<file path="src/rtl/uart_msg_rx.sv">
// 8N1 UART receiver that packs MSG_BYTES accepted bytes into one message word.
// Optional inter-byte idle timeout enabled by defining RX_TIMEOUT_EN.
module uart_msg_rx #(
  parameter int unsigned CLKS_PER_BIT = 104,
  parameter int unsigned MSG_BYTES    = 11,
  parameter int unsigned TIMEOUT_BITS = 20
) (
  input  logic                   i_clk,
  input  logic                   i_rst,
  input  logic                   uart_rx,
  output logic [8*MSG_BYTES-1:0] o_msg,
  output logic                   o_valid,
  output logic                   o_frame_err,
  output logic                   o_timeout,
  output logic                   o_led_msg,
  output logic                   o_led_err
);

  localparam int unsigned MSG_W = 8 * MSG_BYTES;
  localparam int unsigned CLK_W = (CLKS_PER_BIT > 2) ? $clog2(CLKS_PER_BIT) : 1;
  localparam int unsigned CNT_W = $clog2(MSG_BYTES + 1);
  localparam logic [CLK_W-1:0] HALF_M1   = CLK_W'(CLKS_PER_BIT / 2 - 1);
  localparam logic [CLK_W-1:0] BIT_M1    = CLK_W'(CLKS_PER_BIT - 1);
  localparam logic [CNT_W-1:0] LAST_BYTE = CNT_W'(MSG_BYTES - 1);

  if (CLKS_PER_BIT < 4 || MSG_BYTES < 1 || TIMEOUT_BITS < 1) begin : g_param_check
    $error("uart_msg_rx: parameter out of legal range");
  end

  typedef enum logic [2:0] {IDLE, START, DATA, STOP, BREAK} state_t;

  state_t             state, state_nxt;
  logic               rx_meta, rxs;
  logic [CLK_W-1:0]   clk_cnt;
  logic [2:0]         bit_idx;
  logic [7:0]         data_byte;
  logic [MSG_W-1:0]   asm_q;
  logic [CNT_W-1:0]   byte_cnt;
  logic               tick_c, byte_ok_c, frame_err_c, timeout_c;

  // Two-flop synchronizer; idles high so reset never looks like a start bit
  always_ff @(posedge i_clk) begin
    if (i_rst) begin
      rx_meta <= 1'b1;
      rxs     <= 1'b1;
    end else begin
      rx_meta <= uart_rx;
      rxs     <= rx_meta;
    end
  end

  always_ff @(posedge i_clk) begin
    if (i_rst) state <= IDLE;
    else       state <= state_nxt;
  end

  always_comb begin
    state_nxt   = state;
    tick_c      = 1'b0;
    byte_ok_c   = 1'b0;
    frame_err_c = 1'b0;
    case (state)
      IDLE:  if (!rxs) state_nxt = START;
      START: if (clk_cnt == HALF_M1) begin
               tick_c    = 1'b1;
               state_nxt = rxs ? IDLE : DATA;
             end
      DATA:  if (clk_cnt == BIT_M1) begin
               tick_c = 1'b1;
               if (bit_idx == 3'd7) state_nxt = STOP;
             end
      STOP:  if (clk_cnt == BIT_M1) begin
               tick_c = 1'b1;
               if (rxs) begin
                 state_nxt = IDLE;
                 byte_ok_c = 1'b1;
               end else begin
                 state_nxt   = BREAK;
                 frame_err_c = 1'b1;
               end
             end
      BREAK: if (rxs) state_nxt = IDLE;
      default: state_nxt = IDLE;
    endcase
  end

  // Bit timing and LSB-first deserialisation
  always_ff @(posedge i_clk) begin
    if (i_rst) begin
      clk_cnt   <= '0;
      bit_idx   <= '0;
      data_byte <= '0;
    end else begin
      if (tick_c || state == IDLE || state == BREAK) clk_cnt <= '0;
      else                                           clk_cnt <= clk_cnt + CLK_W'(1);
      if (state == IDLE)
        bit_idx <= '0;
      else if (state == DATA && tick_c) begin
        bit_idx   <= bit_idx + 3'd1;
        data_byte <= {rxs, data_byte[7:1]};
      end
    end
  end

  // Message assembly; the newest byte always lands in the low byte
  always_ff @(posedge i_clk) begin
    if (i_rst) begin
      asm_q       <= '0;
      byte_cnt    <= '0;
      o_msg       <= '0;
      o_valid     <= 1'b0;
      o_frame_err <= 1'b0;
      o_led_msg   <= 1'b0;
      o_led_err   <= 1'b0;
    end else begin
      o_valid     <= 1'b0;
      o_frame_err <= frame_err_c;
      if (frame_err_c) o_led_err <= 1'b1;
      if (frame_err_c || timeout_c) begin
        byte_cnt <= '0;
      end else if (byte_ok_c) begin
        asm_q <= MSG_W'({asm_q, data_byte});
        if (byte_cnt == LAST_BYTE) begin
          byte_cnt  <= '0;
          o_msg     <= MSG_W'({asm_q, data_byte});
          o_valid   <= 1'b1;
          o_led_msg <= ~o_led_msg;
        end else begin
          byte_cnt <= byte_cnt + CNT_W'(1);
        end
      end
    end
  end

`ifdef RX_TIMEOUT_EN
  localparam int unsigned TO_CYCLES = TIMEOUT_BITS * CLKS_PER_BIT;
  localparam int unsigned IDLE_W    = $clog2(TO_CYCLES + 1);

  logic [IDLE_W-1:0] idle_cnt;

  assign timeout_c = (state == IDLE) && (byte_cnt != '0) &&
                     (idle_cnt == IDLE_W'(TO_CYCLES - 1));

  // Idle time only accrues while a partial message is pending
  always_ff @(posedge i_clk) begin
    if (i_rst) begin
      idle_cnt  <= '0;
      o_timeout <= 1'b0;
    end else begin
      o_timeout <= timeout_c;
      if (state != IDLE || byte_cnt == '0 || timeout_c) idle_cnt <= '0;
      else                                              idle_cnt <= idle_cnt + IDLE_W'(1);
    end
  end
`else
  assign timeout_c = 1'b0;
  assign o_timeout = 1'b0;
`endif

endmodule

</file>
<file path="config.mk">
export PLATFORM = asap7
export DESIGN_NAME = uart_msg_rx
export DESIGN_NICKNAME = d
export VERILOG_FILES = /design/src/rtl/uart_msg_rx.sv
export SDC_FILE = /design/constraint.sdc
export NUM_CORES = 1
export LEC_CHECK = 0
export ABC_AREA = 1
export BUFFER_PORTS_ARGS = -buffer_cell BUFx4_ASAP7_75t_R
export CAP_MARGIN = 20
export CORE_ASPECT_RATIO = 1.25
export CORE_UTILIZATION = 40
export CORNER = WC
export CTS_CLUSTER_SIZE = 30
export DETAILED_ROUTE_END_ITERATION = 16
export PLACE_DENSITY = 0.59
export SLEW_MARGIN = 20
export SYNTH_ARGS = -nofsm -noshare
export SYNTH_HDL_FRONTEND = slang
export SYNTH_SLANG_ARGS = --single-unit
export TNS_END_PERCENT = 30
</file>
<file path="constraint.sdc">
# times in ps, capacitances in fF
create_clock -name i_clk -period 388 [get_ports i_clk]
set_input_delay 19.4 -clock i_clk [delete_from_list [all_inputs] [get_ports i_clk]]
set_output_delay 19.4 -clock i_clk [all_outputs]
set_load 2 [all_outputs]
</file>
* Yosys cells after proc, flatten, opt, wreduce, memory -nomap -nowiden
Cells that the tools add are included.
** Cells by class
- $lt $le $gt $ge :: 0
- Multiplexer cells :: 20
- Eq/ne operators :: 14
- Bitwise gates (word level) :: 4
- Reductions and logical operators :: 13
- Shifts and indexed selects :: 0
- Add/sub/neg operators :: 3
- Multiply operators :: 0
- Div/mod/pow operators :: 0
** Operators with widths (number)
- $mux 3 :: 7
- $pmux 3 s5 :: 1
- $ne 2x2->1 const B :: 6
- $mux 1 :: 9
- $reduce_or 2->1 :: 4
- $add 7x1->7 const B :: 1
- $eq 7x6->1 const B :: 1
- $eq 7x7->1 const B :: 1
- $eq 3x2->1 const B :: 2
- $eq 3x3->1 const B :: 2
- $reduce_and 6->1 :: 1
- $add 4x1->4 const B :: 1
- $eq 4x4->1 const B :: 1
- $mux 4 :: 1
- $not 1->1 :: 4
- $reduce_and 2->1 :: 2
- $add 3x1->3 const B :: 1
- $eq 3x1->1 const B :: 1
- $logic_not 3->1 :: 1
- $reduce_and 3->1 :: 1
- $reduce_or 3->1 :: 1
- $logic_or 1x1->1 :: 2
- $mux 2 :: 1
- $pmux 1 s2 :: 1
- $logic_and 1x1->1 :: 1
** Word-level totals
- Memories :: 0
- Word-level logic and storage cells :: 67
- Bits in registers :: 199
- Memory bits (writable) :: 0
- Bits of input ports :: 3
- ROM bits :: 0
- Latch bits :: 0
- Output and inout port bits :: 93

* Logic depth before layout (Yosys ltp)
Gate-level depths: netlist (run 1).
- Word-level depth :: 6
- Gate-level depth with buffers :: 10
- Mapped depth without buffers :: 8

* Least setup slack after synthesis (run 1)
No wires, ideal clock.
- Kind :: flip-flop to flip-flop
- Start point :: register clk_cnt[1]
- End point :: register o_msg[80]
- Buffers on the path :: 2
- Data required time :: 358.0 ps
- Setup time :: 30.0 ps
- Slack :: -20.6 ps
- Clock period less this slack :: 408.6 ps
- Arrival :: 378.6 ps
- Cell stages (with the launch flop) :: 11
- Cell sequence :: DFFHQNx1 INVx1 NAND2x2 NOR2x1 NAND2x2 NOR2x2 NAND2x2 BUFx6f BUFx12f OAI21x1 AOI21x1
** Between the ends
- Word-level cells in the longest chain between the ends :: 5
- Elaborated cells between the ends (all ways) :: 7
- Those cells by class :: eq/ne (1); mux (4); bitwise (1); reduce/logical (1)
** RTL lines
- from (decl) :: line 34 : logic [CLK_W-1:0] clk_cnt;
- from (signal assigned) :: line 95 : else clk_cnt <= clk_cnt + CLK_W'(1);
- $eq 7x7->1 * :: line 72 : STOP: if (clk_cnt == BIT_M1) begin
- $mux 1 :: line 72
- $mux 1 :: line 62 : case (state)
- $not 1->1 (no source line)
- $reduce_and 3->1 (no source line) *
- to (signal assigned) :: line 125 : o_msg <= MSG_W'({asm_q, data_byte});
- to (decl) :: line 11 : output logic [8*MSG_BYTES-1:0] o_msg,
Every way passes the cells marked *; elsewhere a longest branch is shown, timed or not.
A chain may end at the register's enable or synchronous reset.

* Worst setup path after layout (run 1)
- Start point :: register state[0]
- End point :: register o_msg[28]
** Between the ends
- Word-level cells in the longest chain between the ends :: 4
- Elaborated cells between the ends (all ways) :: 5
- Those cells by class :: eq/ne (1); mux (2); bitwise (1); reduce/logical (1)
** RTL lines
- from (decl) :: line 32 : state_t state, state_nxt;
- from (signal assigned) :: line 54 : else state <= state_nxt;
- $eq 3x2->1 * :: line 62
- $mux 1 :: line 62
- $not 1->1 (no source line)
- $reduce_and 3->1 (no source line) *
Marked as above.

==> metrics.csv, run 1 <==
stage,metric,value,unit
setup_path,worst endpoint required time,492,ps
route,routed wl M4,111,µm
route,1st-iter DRT viols,151,
route,M3 WL,1120,µm
setup_path,critical path cell sequence,"INVx2, AND3x1, NAND2x1, NOR2x2, NAND2x2, BUFx3, BUFx12f, AO21x1, NOR2x1",
grt,largest net degree at the start of global routing,73,
clock_network,Clock Pin Slew Worst Setup and Hold Paths,28,ps
clock_network,Worst-Skew Late Latency,129,ps
place,pre-CTS WS,-10.8,ps
place,dpl hpwl,1510,µm
power_and_ir_drop,Pwr per Cell Area,6540,mW/mm²
route,wl on M2,931,µm
grt,first-pass GRT wire length,3520,µm
die,I/O pin total,96,
die,core area,303,µm²
logic_synthesis,post-synthesis adder-cell area fraction,0,
setup_path,CP endpoint kind,flop,
logic_synthesis,Compound-Gate Fraction of Synth Area,0.282,
finish,area of the multi-input gates,51.8,µm²
die,die height,21.6,µm
timing,RSZ-0062 raised after global routing,yes,
logic_synthesis,post-synthesis xor/xnor area fraction,0.00393,
route,vias,7613,
logic_synthesis,Post-Syn Instances,946,
timing,Final Hold Fails,0,
logic_synthesis,Synth top area share,0.474,
clock_network,Clock Tree Root,BUFx4,
logic_synthesis,largest area contributor in the netlist,DFFHQNx1,
clock_network,clock tree buffer depth,2,
logic_synthesis,"Distinct cells, synth",27,
clock_network,TritonCTS Buffers,17,
route,Post-Route WL,2210,µm
timing,worst setup margin,-4.17,ps
logic_synthesis,asr flop ratio synth,0,
die,Starting Density,0.404,
place,Port Buffers,94,
finish,FF/Latch Area,58.0,µm²
timing,Peak Freq,2.55,GHz
route,Antenna Violating Nets Remaining,0,
finish,Final nets,1091,
place,Placer Congestion,0.534,
logic_synthesis,post-synthesis simple-gate area fraction,0.132,
die,Die X,17.7,µm
timing,Final setup viols,23,
route,Via-to-Cell Ratio,6.11,
finish,Layout fillers,1591,
clock_network,CTS tree,built,
route,DRC Markers,0,
route,First-pass DRT Iterations,3,
power_and_ir_drop,Max IR drop VDD,2.21,mV
logic_synthesis,post-synthesis cell area,123,µm²
logic_synthesis,Area contributors post-synth,"DFFHQNx1 47%, AOI21x1 14%, AO21x1 8.9%",
run,max-cap viol count,0,
setup_path,startpoint types,flop,
timing,crit path time final,392,ps
timing,Clock Skew,9.84,ps
logic_synthesis,top_reg_cell synth,DFFHQNx1,
outcome,failing checks,negative setup slack,
finish,P&R area growth vs syn,21.5,%
timing,period utilization,1.01,
grt,vias in the first global route,7474,
logic_synthesis,Post-Syn Area per Cell,0.130,µm²
power_and_ir_drop,Leak,2.28,µW
outcome,outcome,"complete, but fails checks",
route,wire length per cell,1.78,µm
grt,gr usage total,0.0705,
logic_synthesis,Synth Warn #,1,
logic_synthesis,sequential share of the synthesized area,0.474,
setup_path,Arrival @ worst endpoint,496,ps
grt,grt total ovfl,0,
die,full die area,381,µm²
clock_network,Clock Sinks,199,
timing,worst hold margin,11.9,ps
timing,slew of the pin with the lowest slew margin,174,ps
finish,Util after Layout,0.491,
clock_network,CTS H-tree depth,4,
finish,n_diodes,0,
setup_path,Crit Path Category,reg2reg,
logic_synthesis,largest family of logic cells by synthesized area,compound AO/OA/AOI/OAI gates,
setup_path,CP max stage cell,DFFHQNx1,
timing,Slew HR,0.456,
setup_path,CP max FO,26,
route,Max Used Layer,M5,
timing,fin. max-slew vios,0,
setup_path,CP peak stage delay,87,ps
finish,share of cells above drive strength 1,0.231,
hold_path,worst hold path type,in2reg,
logic_synthesis,Yosys reg bits,199,
logic_synthesis,syn nets,949,
die,row count,72,
==> placed cells by master, fill, tap and decap left out, types with 2 or more instances in the layout <==
| master | n |
|---|---|
| BUFx4f | 3 |
| BUFx3 | 8 |
| NOR2x1 | 65 |
| AND2x2 | 8 |
| INVx6 | 4 |
| NOR3x1 | 3 |
| NAND2x1 | 38 |
| CKINVDCx5p33 | 2 |
| AOI21x1 | 145 |
| OAI21x1 | 55 |
| INVx1 | 167 |
| BUFx2 | 50 |
| AND3x1 | 43 |
| AND3x2 | 2 |
| INVx5 | 2 |
| AO21x1 | 125 |
| NAND2x2 | 5 |
| BUFx12f | 9 |
| INVx2 | 3 |
| BUFx6f | 22 |
| CKINVDCx6p67 | 2 |
| BUFx10 | 18 |
| OR4x1 | 2 |
| BUFx4 | 94 |
| DFFHQNx1 | 199 |
| OA21x2 | 3 |
| NOR2x2 | 8 |
| XOR2x2 | 2 |
| OR3x1 | 2 |
==> flip-flops by register name, summed over array words and instances, names as in the netlist <==
name and flops:
asm_q 80, bit_idx 3, byte_cnt 4, clk_cnt 7, data_byte 8, o_frame_err 1, o_led_err 1, o_led_msg 1
o_msg 88, o_valid 1, rx_meta 1, rxs 1, state 3
==> report_power, final <==
group | leakage (µW) | total, µW | switching [µW] | internal, µW
Clock | 0.114 | 393 | 194 | 199
Sequential | 0.500 | 487 | 2.54 | 484
Combinational | 1.67 | 92.9 | 53.1 | 38.2
==> layer usage <==
metal | vias up | GRT usage
M1 | 3280 | -
M2 | 4055 | 0.159
M3 | 222 | 0.145
M4 | 56 | 0.0207
M5 | 0 | 0.0186
M6 | 0 | 0
M7 | - | 0
==> through the flow <==
step | TNS, ps | total power [µW] | cell area, µm² | std cells
floorplan | -1347 | 580 | 123 | 946
global placement | -212 | 594 | 137 | 1182
detailed placement | -462 | 594 | 137 | 1182
CTS | -195 | 977 | 145 | 1223
global route | -1700 | 999 | 149 | 1245
finish | -46.2 | 973 | 149 | 1245
==> path summary, 6_finish.rpt <==
kind | cells past startpoint | to | slack [ps] | startpoint
worst min-delay path | 7 | o_msg[42] | 12 | i_rst
worst max register to register | 9 | o_msg[28] | -4 | state[0]
worst min register to register | 1 | rxs | 61 | rx_meta
worst max-delay path | 9 | o_msg[28] | -4 | state[0]
==> synthesized netlist by cell type (8+ instances only) <==
cell      instances
DFFHQNx1        199
INVx1           170
AOI21x1         145
AO21x1          125
NOR2x1           72
OAI21x1          55
AND3x1           45
NAND2x1          40
BUFx3            31
BUFx2            28
AND2x2            8
==> critical path: cells and delay by family (launching register included) <==
kind / cells / cell delay [ps]
DFF: 1 / 87
AOI/OAI and AO/OA: 1 / 43
buffers and inverters: 3 / 88
and+or+nand+nor: 5 / 140
==> cell families (layout without fill, tap and decap cells) <==
kind of cell           Yosys count  count (layout)
AND/OR/NAND/NOR                179             179
other                            1               1
AO/OA/AOI/OAI                  328             328
buffers and inverters          236             391
flip-flops                     199             199
XOR/XNOR                         3               3
==> final cells by class <==
class / instances / area share
clock buffer: 20 / 0.0283
clock inverter: 12 / 0.0178
inverter: 172 / 0.0515
multi-input combinational: 510 / 0.348
sequential: 199 / 0.390
tap: 144 / 0.0282
tie: 1 / 0.000294
timing repair buffer: 187 / 0.136
==> timing repair <==
action | in CTS | in global routing
gates resized for setup | 11 | 43
hold buffers | 7 | 0
hold endpoints to repair | 31 | 0
pin swaps | 1 | 47
cloned | 1 | 7
setup endpoints to repair | 159 | 183
setup buffers | 1 | 15
(Power assumes the default switching activity.)
==> inputs of run 2 (changes only) <==
--- a/config.mk
+++ b/config.mk
@@ -5,15 +5,14 @@
 export SDC_FILE = /design/constraint.sdc
 export NUM_CORES = 1
 export LEC_CHECK = 0
-export ABC_AREA = 1
 export BUFFER_PORTS_ARGS = -buffer_cell BUFx4_ASAP7_75t_R
 export CAP_MARGIN = 20
 export CORE_ASPECT_RATIO = 1.25
-export CORE_UTILIZATION = 40
+export CORE_UTILIZATION = 54
 export CORNER = WC
 export CTS_CLUSTER_SIZE = 30
 export DETAILED_ROUTE_END_ITERATION = 16
-export PLACE_DENSITY = 0.59
+export PLACE_DENSITY = 0.75
 export SLEW_MARGIN = 20
 export SYNTH_ARGS = -nofsm -noshare
 export SYNTH_HDL_FRONTEND = slang
==> run 2 against run 1 <==
The run still ends with negative setup slack unresolved. Sequential power fell by 2%. Clock skew fell by 1.1 ps. Register-to-register slack got worse by 73 ps. Via count fell by 2.2%. Setup slack got worse by 73 ps. Fmax fell by 16%. Global-route usage rose by 0.74 points. Design area fell by 7.6%. Worst hold slack got worse by 3.8 ps. Power fell by 11%. Largest cell class unchanged. Largest power group unchanged. Highest routed layer unchanged.
==> metrics.csv, run 2 <==
stage,metric,value,unit
outcome,outcome,"complete, but fails checks",
outcome,failing checks,negative setup slack,
grt,largest net degree at the start of global routing,57,
clock_network,Worst-Skew Late Latency,125,ps
finish,share of cells above drive strength 1,0.386,
setup_path,worst path bufs/invs,2,
power_and_ir_drop,Pwr per Cell Area,6280,mW/mm²
timing,Final setup viols,185,
setup_path,critical path cell sequence,"OR2x2, OR5x1, OR4x1, BUFx2, BUFx10, NAND2x1, OA211x2",
setup_path,Arrival @ worst endpoint,566,ps
route,1st-iter DRT viols,241,
die,die height,19.4,µm
finish,Layout fillers,1203,
clock_network,Clock Tree Root,BUFx4,
die,Starting Density,0.546,
finish,final instance area,137,µm²
die,row count,64,
power_and_ir_drop,Max IR drop VDD,2.83,mV
die,core area,240,µm²
route,wire length per cell,1.73,µm
hold_path,worst hold path type,in2reg,
hold_path,min-delay src,i_rst,
clock_network,Clock Sinks,199,
finish,Largest Register,o_msg,
grt,grt total ovfl,0,
timing,RSZ-0062 raised after global routing,yes,
timing,Slew HR,0.613,
setup_path,CP max stage cell,DFFHQNx1,
logic_synthesis,syn nets,1070,
power_and_ir_drop,Leak,2.19,µW
finish,Largest register FFs,88,
logic_synthesis,top_reg_cell synth,DFFHQNx1,
logic_synthesis,"Distinct cells, synth",26,
finish,most frequent cells in the layout,"199 x DFFHQNx1, 190 x INVx1, 182 x NAND2x1",
grt,vias in the first global route,6736,
logic_synthesis,Post-Syn Area per Cell,0.123,µm²
timing,Peak Freq,2.15,GHz
route,vias,7449,
place,Port Buffers,94,
place,dpl hpwl,1380,µm
clock_network,clock tree buffer depth,2,
hold_path,WHS Endpoint,state[0],
clock_network,CTS tree,built,
logic_synthesis,post-synthesis cell area,131,µm²
finish,n_diodes,0,
logic_synthesis,Post-Syn Instances,1067,
setup_path,CP max FO,21,
setup_path,Reg-to-Reg End,o_msg[41],
place,area of placed instances,130,µm²
timing,period utilization,1.20,
finish,P&R area growth vs syn,4.94,%
setup_path,startpoint types,flop,
finish,"commonest non-fill, non-tap cell in the layout",DFFHQNx1,
setup_path,Crit Reg-Reg Startpoint,clk_cnt[6],
grt,first-pass GRT wire length,3170,µm
run,max-cap viol count,0,
clock_network,Clock Pin Slew Worst Setup and Hold Paths,27,ps
logic_synthesis,sequential share of the synthesized area,0.443,
die,Die X,15.9,µm
route,First-pass DRT Iterations,4,
clock_network,TritonCTS Buffers,17,
finish,Largest regs,"o_msg (88), asm_q (80), data_byte (8)",
setup_path,Crit Path Category,reg2reg,
timing,Final Hold Fails,0,
route,Via-to-Cell Ratio,6.47,
logic_synthesis,Synth top area share,0.443,
timing,fin. max-slew vios,0,
logic_synthesis,Synth Warn #,1,
timing,slew of the pin with the lowest slew margin,124,ps
logic_synthesis,largest area contributor in the netlist,DFFHQNx1,
logic_synthesis,most instantiated cells after synthesis,"199 x DFFHQNx1, 191 x INVx1, 182 x NAND2x1",
setup_path,reg2reg path depth,7,
logic_synthesis,Yosys reg bits,199,
logic_synthesis,most frequent cell after synthesis,DFFHQNx1,
die,full die area,309,µm²
route,Post-Route WL,1990,µm
place,pre-CTS WS,-72.6,ps
setup_path,Worst R2R Setup Slack,-77,ps
timing,worst setup margin,-76.9,ps
die,I/O pin total,96,
setup_path,worst endpoint required time,489,ps
grt,gr usage total,0.0779,
clock_network,CTS H-tree depth,4,
finish,Final nets,1014,
setup_path,CP endpoint kind,flop,
setup_path,kind of cell adding the most delay to the critical path,simple AND/OR/NAND/NOR gates,
hold_path,WHS Path Cells,5,
setup_path,CP peak stage delay,81,ps
place,Placer Congestion,0.531,
logic_synthesis,asr flop ratio synth,0,
timing,crit path time final,465,ps
logic_synthesis,Area contributors post-synth,"DFFHQNx1 44%, OA211x2 16%, NAND2x1 12%",
route,DRC Markers,0,
timing,Clock Skew,8.69,ps
route,Antenna Violating Nets Remaining,0,
## run 2: timing repair
item,in CTS,in global routing
pin swaps,1,0
gates cloned,1,1
setup endpoints to repair,185,193
setup buffers,1,1
resized for setup,12,6
hold buffers,7,0
hold endpoints to repair,11,0
## run 2: how the worst max path moves through the flow
| stage | startpoint | end | cells past startpoint | slack, ps |
|---|---|---|---|---|
| 2_1_floorplan | clk_cnt[0] | o_msg[37] | 10 | -131 |
| 3_3_place_gp | clk_cnt[6] | o_msg[65] | 7 | -67 |
| 3_5_place_dp | clk_cnt[2] | o_msg[54] | 6 | -73 |
| 4_1_cts | clk_cnt[2] | o_msg[13] | 7 | -74 |
| 5_1_grt | clk_cnt[2] | o_msg[18] | 7 | -88 |
| 6_report | clk_cnt[6] | o_msg[41] | 7 | -77 |
## run 2: cell families (layout without fill, tap and decap cells)
logic type	count (synthesis)	after routing	synth area share
AOI/OAI and AO/OA	196	196	0.172
xor gates and xnor gates	7	7	0.00868
buffers and inverters	431	388	0.218
DFF	199	199	0.443
other	1	1	0.000334
and+or+nand+nor	233	233	0.158
## run 2: routing by layer
layer | up-vias | wire, µm | track usage
M6 | 0 | 0 | 0
M3 | 328 | 959 | 0.148
M1 | 3091 | - | -
M5 | 0 | 49 | 0.0227
M7 | - | 0 | 0
M4 | 58 | 153 | 0.0223
M2 | 3972 | 827 | 0.189
## run 2: power by group
part	switching (µW)	total [µW]	internal, µW
Clock	177	371	194
Combinational	7.78	12.8	3.38
Sequential	0.354	479	478
Total	185	863	676
## run 2: metrics by stage
| stage | setup TNS (ps) | hold slack [ps] | util | instances | total power, µW |
|---|---|---|---|---|---|
| 2_1_floorplan | -17971 | 35.8 | - | 1067 | 507 |
| 3_3_place_gp | -9689 | 60.6 | 0.541 | 1109 | 508 |
| 3_5_place_dp | -10051 | 60.9 | 0.541 | 1109 | 508 |
| 4_1_cts | -9812 | 6.64 | 0.572 | 1150 | 867 |
| 5_1_grt | -11840 | 5.87 | 0.573 | 1152 | 881 |
| 6_report | -10206 | 8.08 | 0.573 | 1152 | 863 |
## run 2: cell type report
| type | instances | area [µm²] | area share |
|---|---|---|---|
| Clock buffer | 23 | 4.39 | 0.0319 |
| Timing Repair Buffer | 165 | 16.8 | 0.122 |
| Clock inverter | 9 | 1.57 | 0.0115 |
| Tie cell | 1 | 0.0437 | 0.000318 |
| Tap cell | 128 | 3.73 | 0.0272 |
| Multi-Input combinational cell | 436 | 44.5 | 0.324 |
| Sequential cell | 199 | 58.0 | 0.422 |
| Inverter | 191 | 8.40 | 0.0611 |
## run 2: tightest hold or removal path, stage by stage
cell	delay (ps)
BUFx2	19
BUFx2	23
BUFx4	34
BUFx2	39
AOI211x1	19
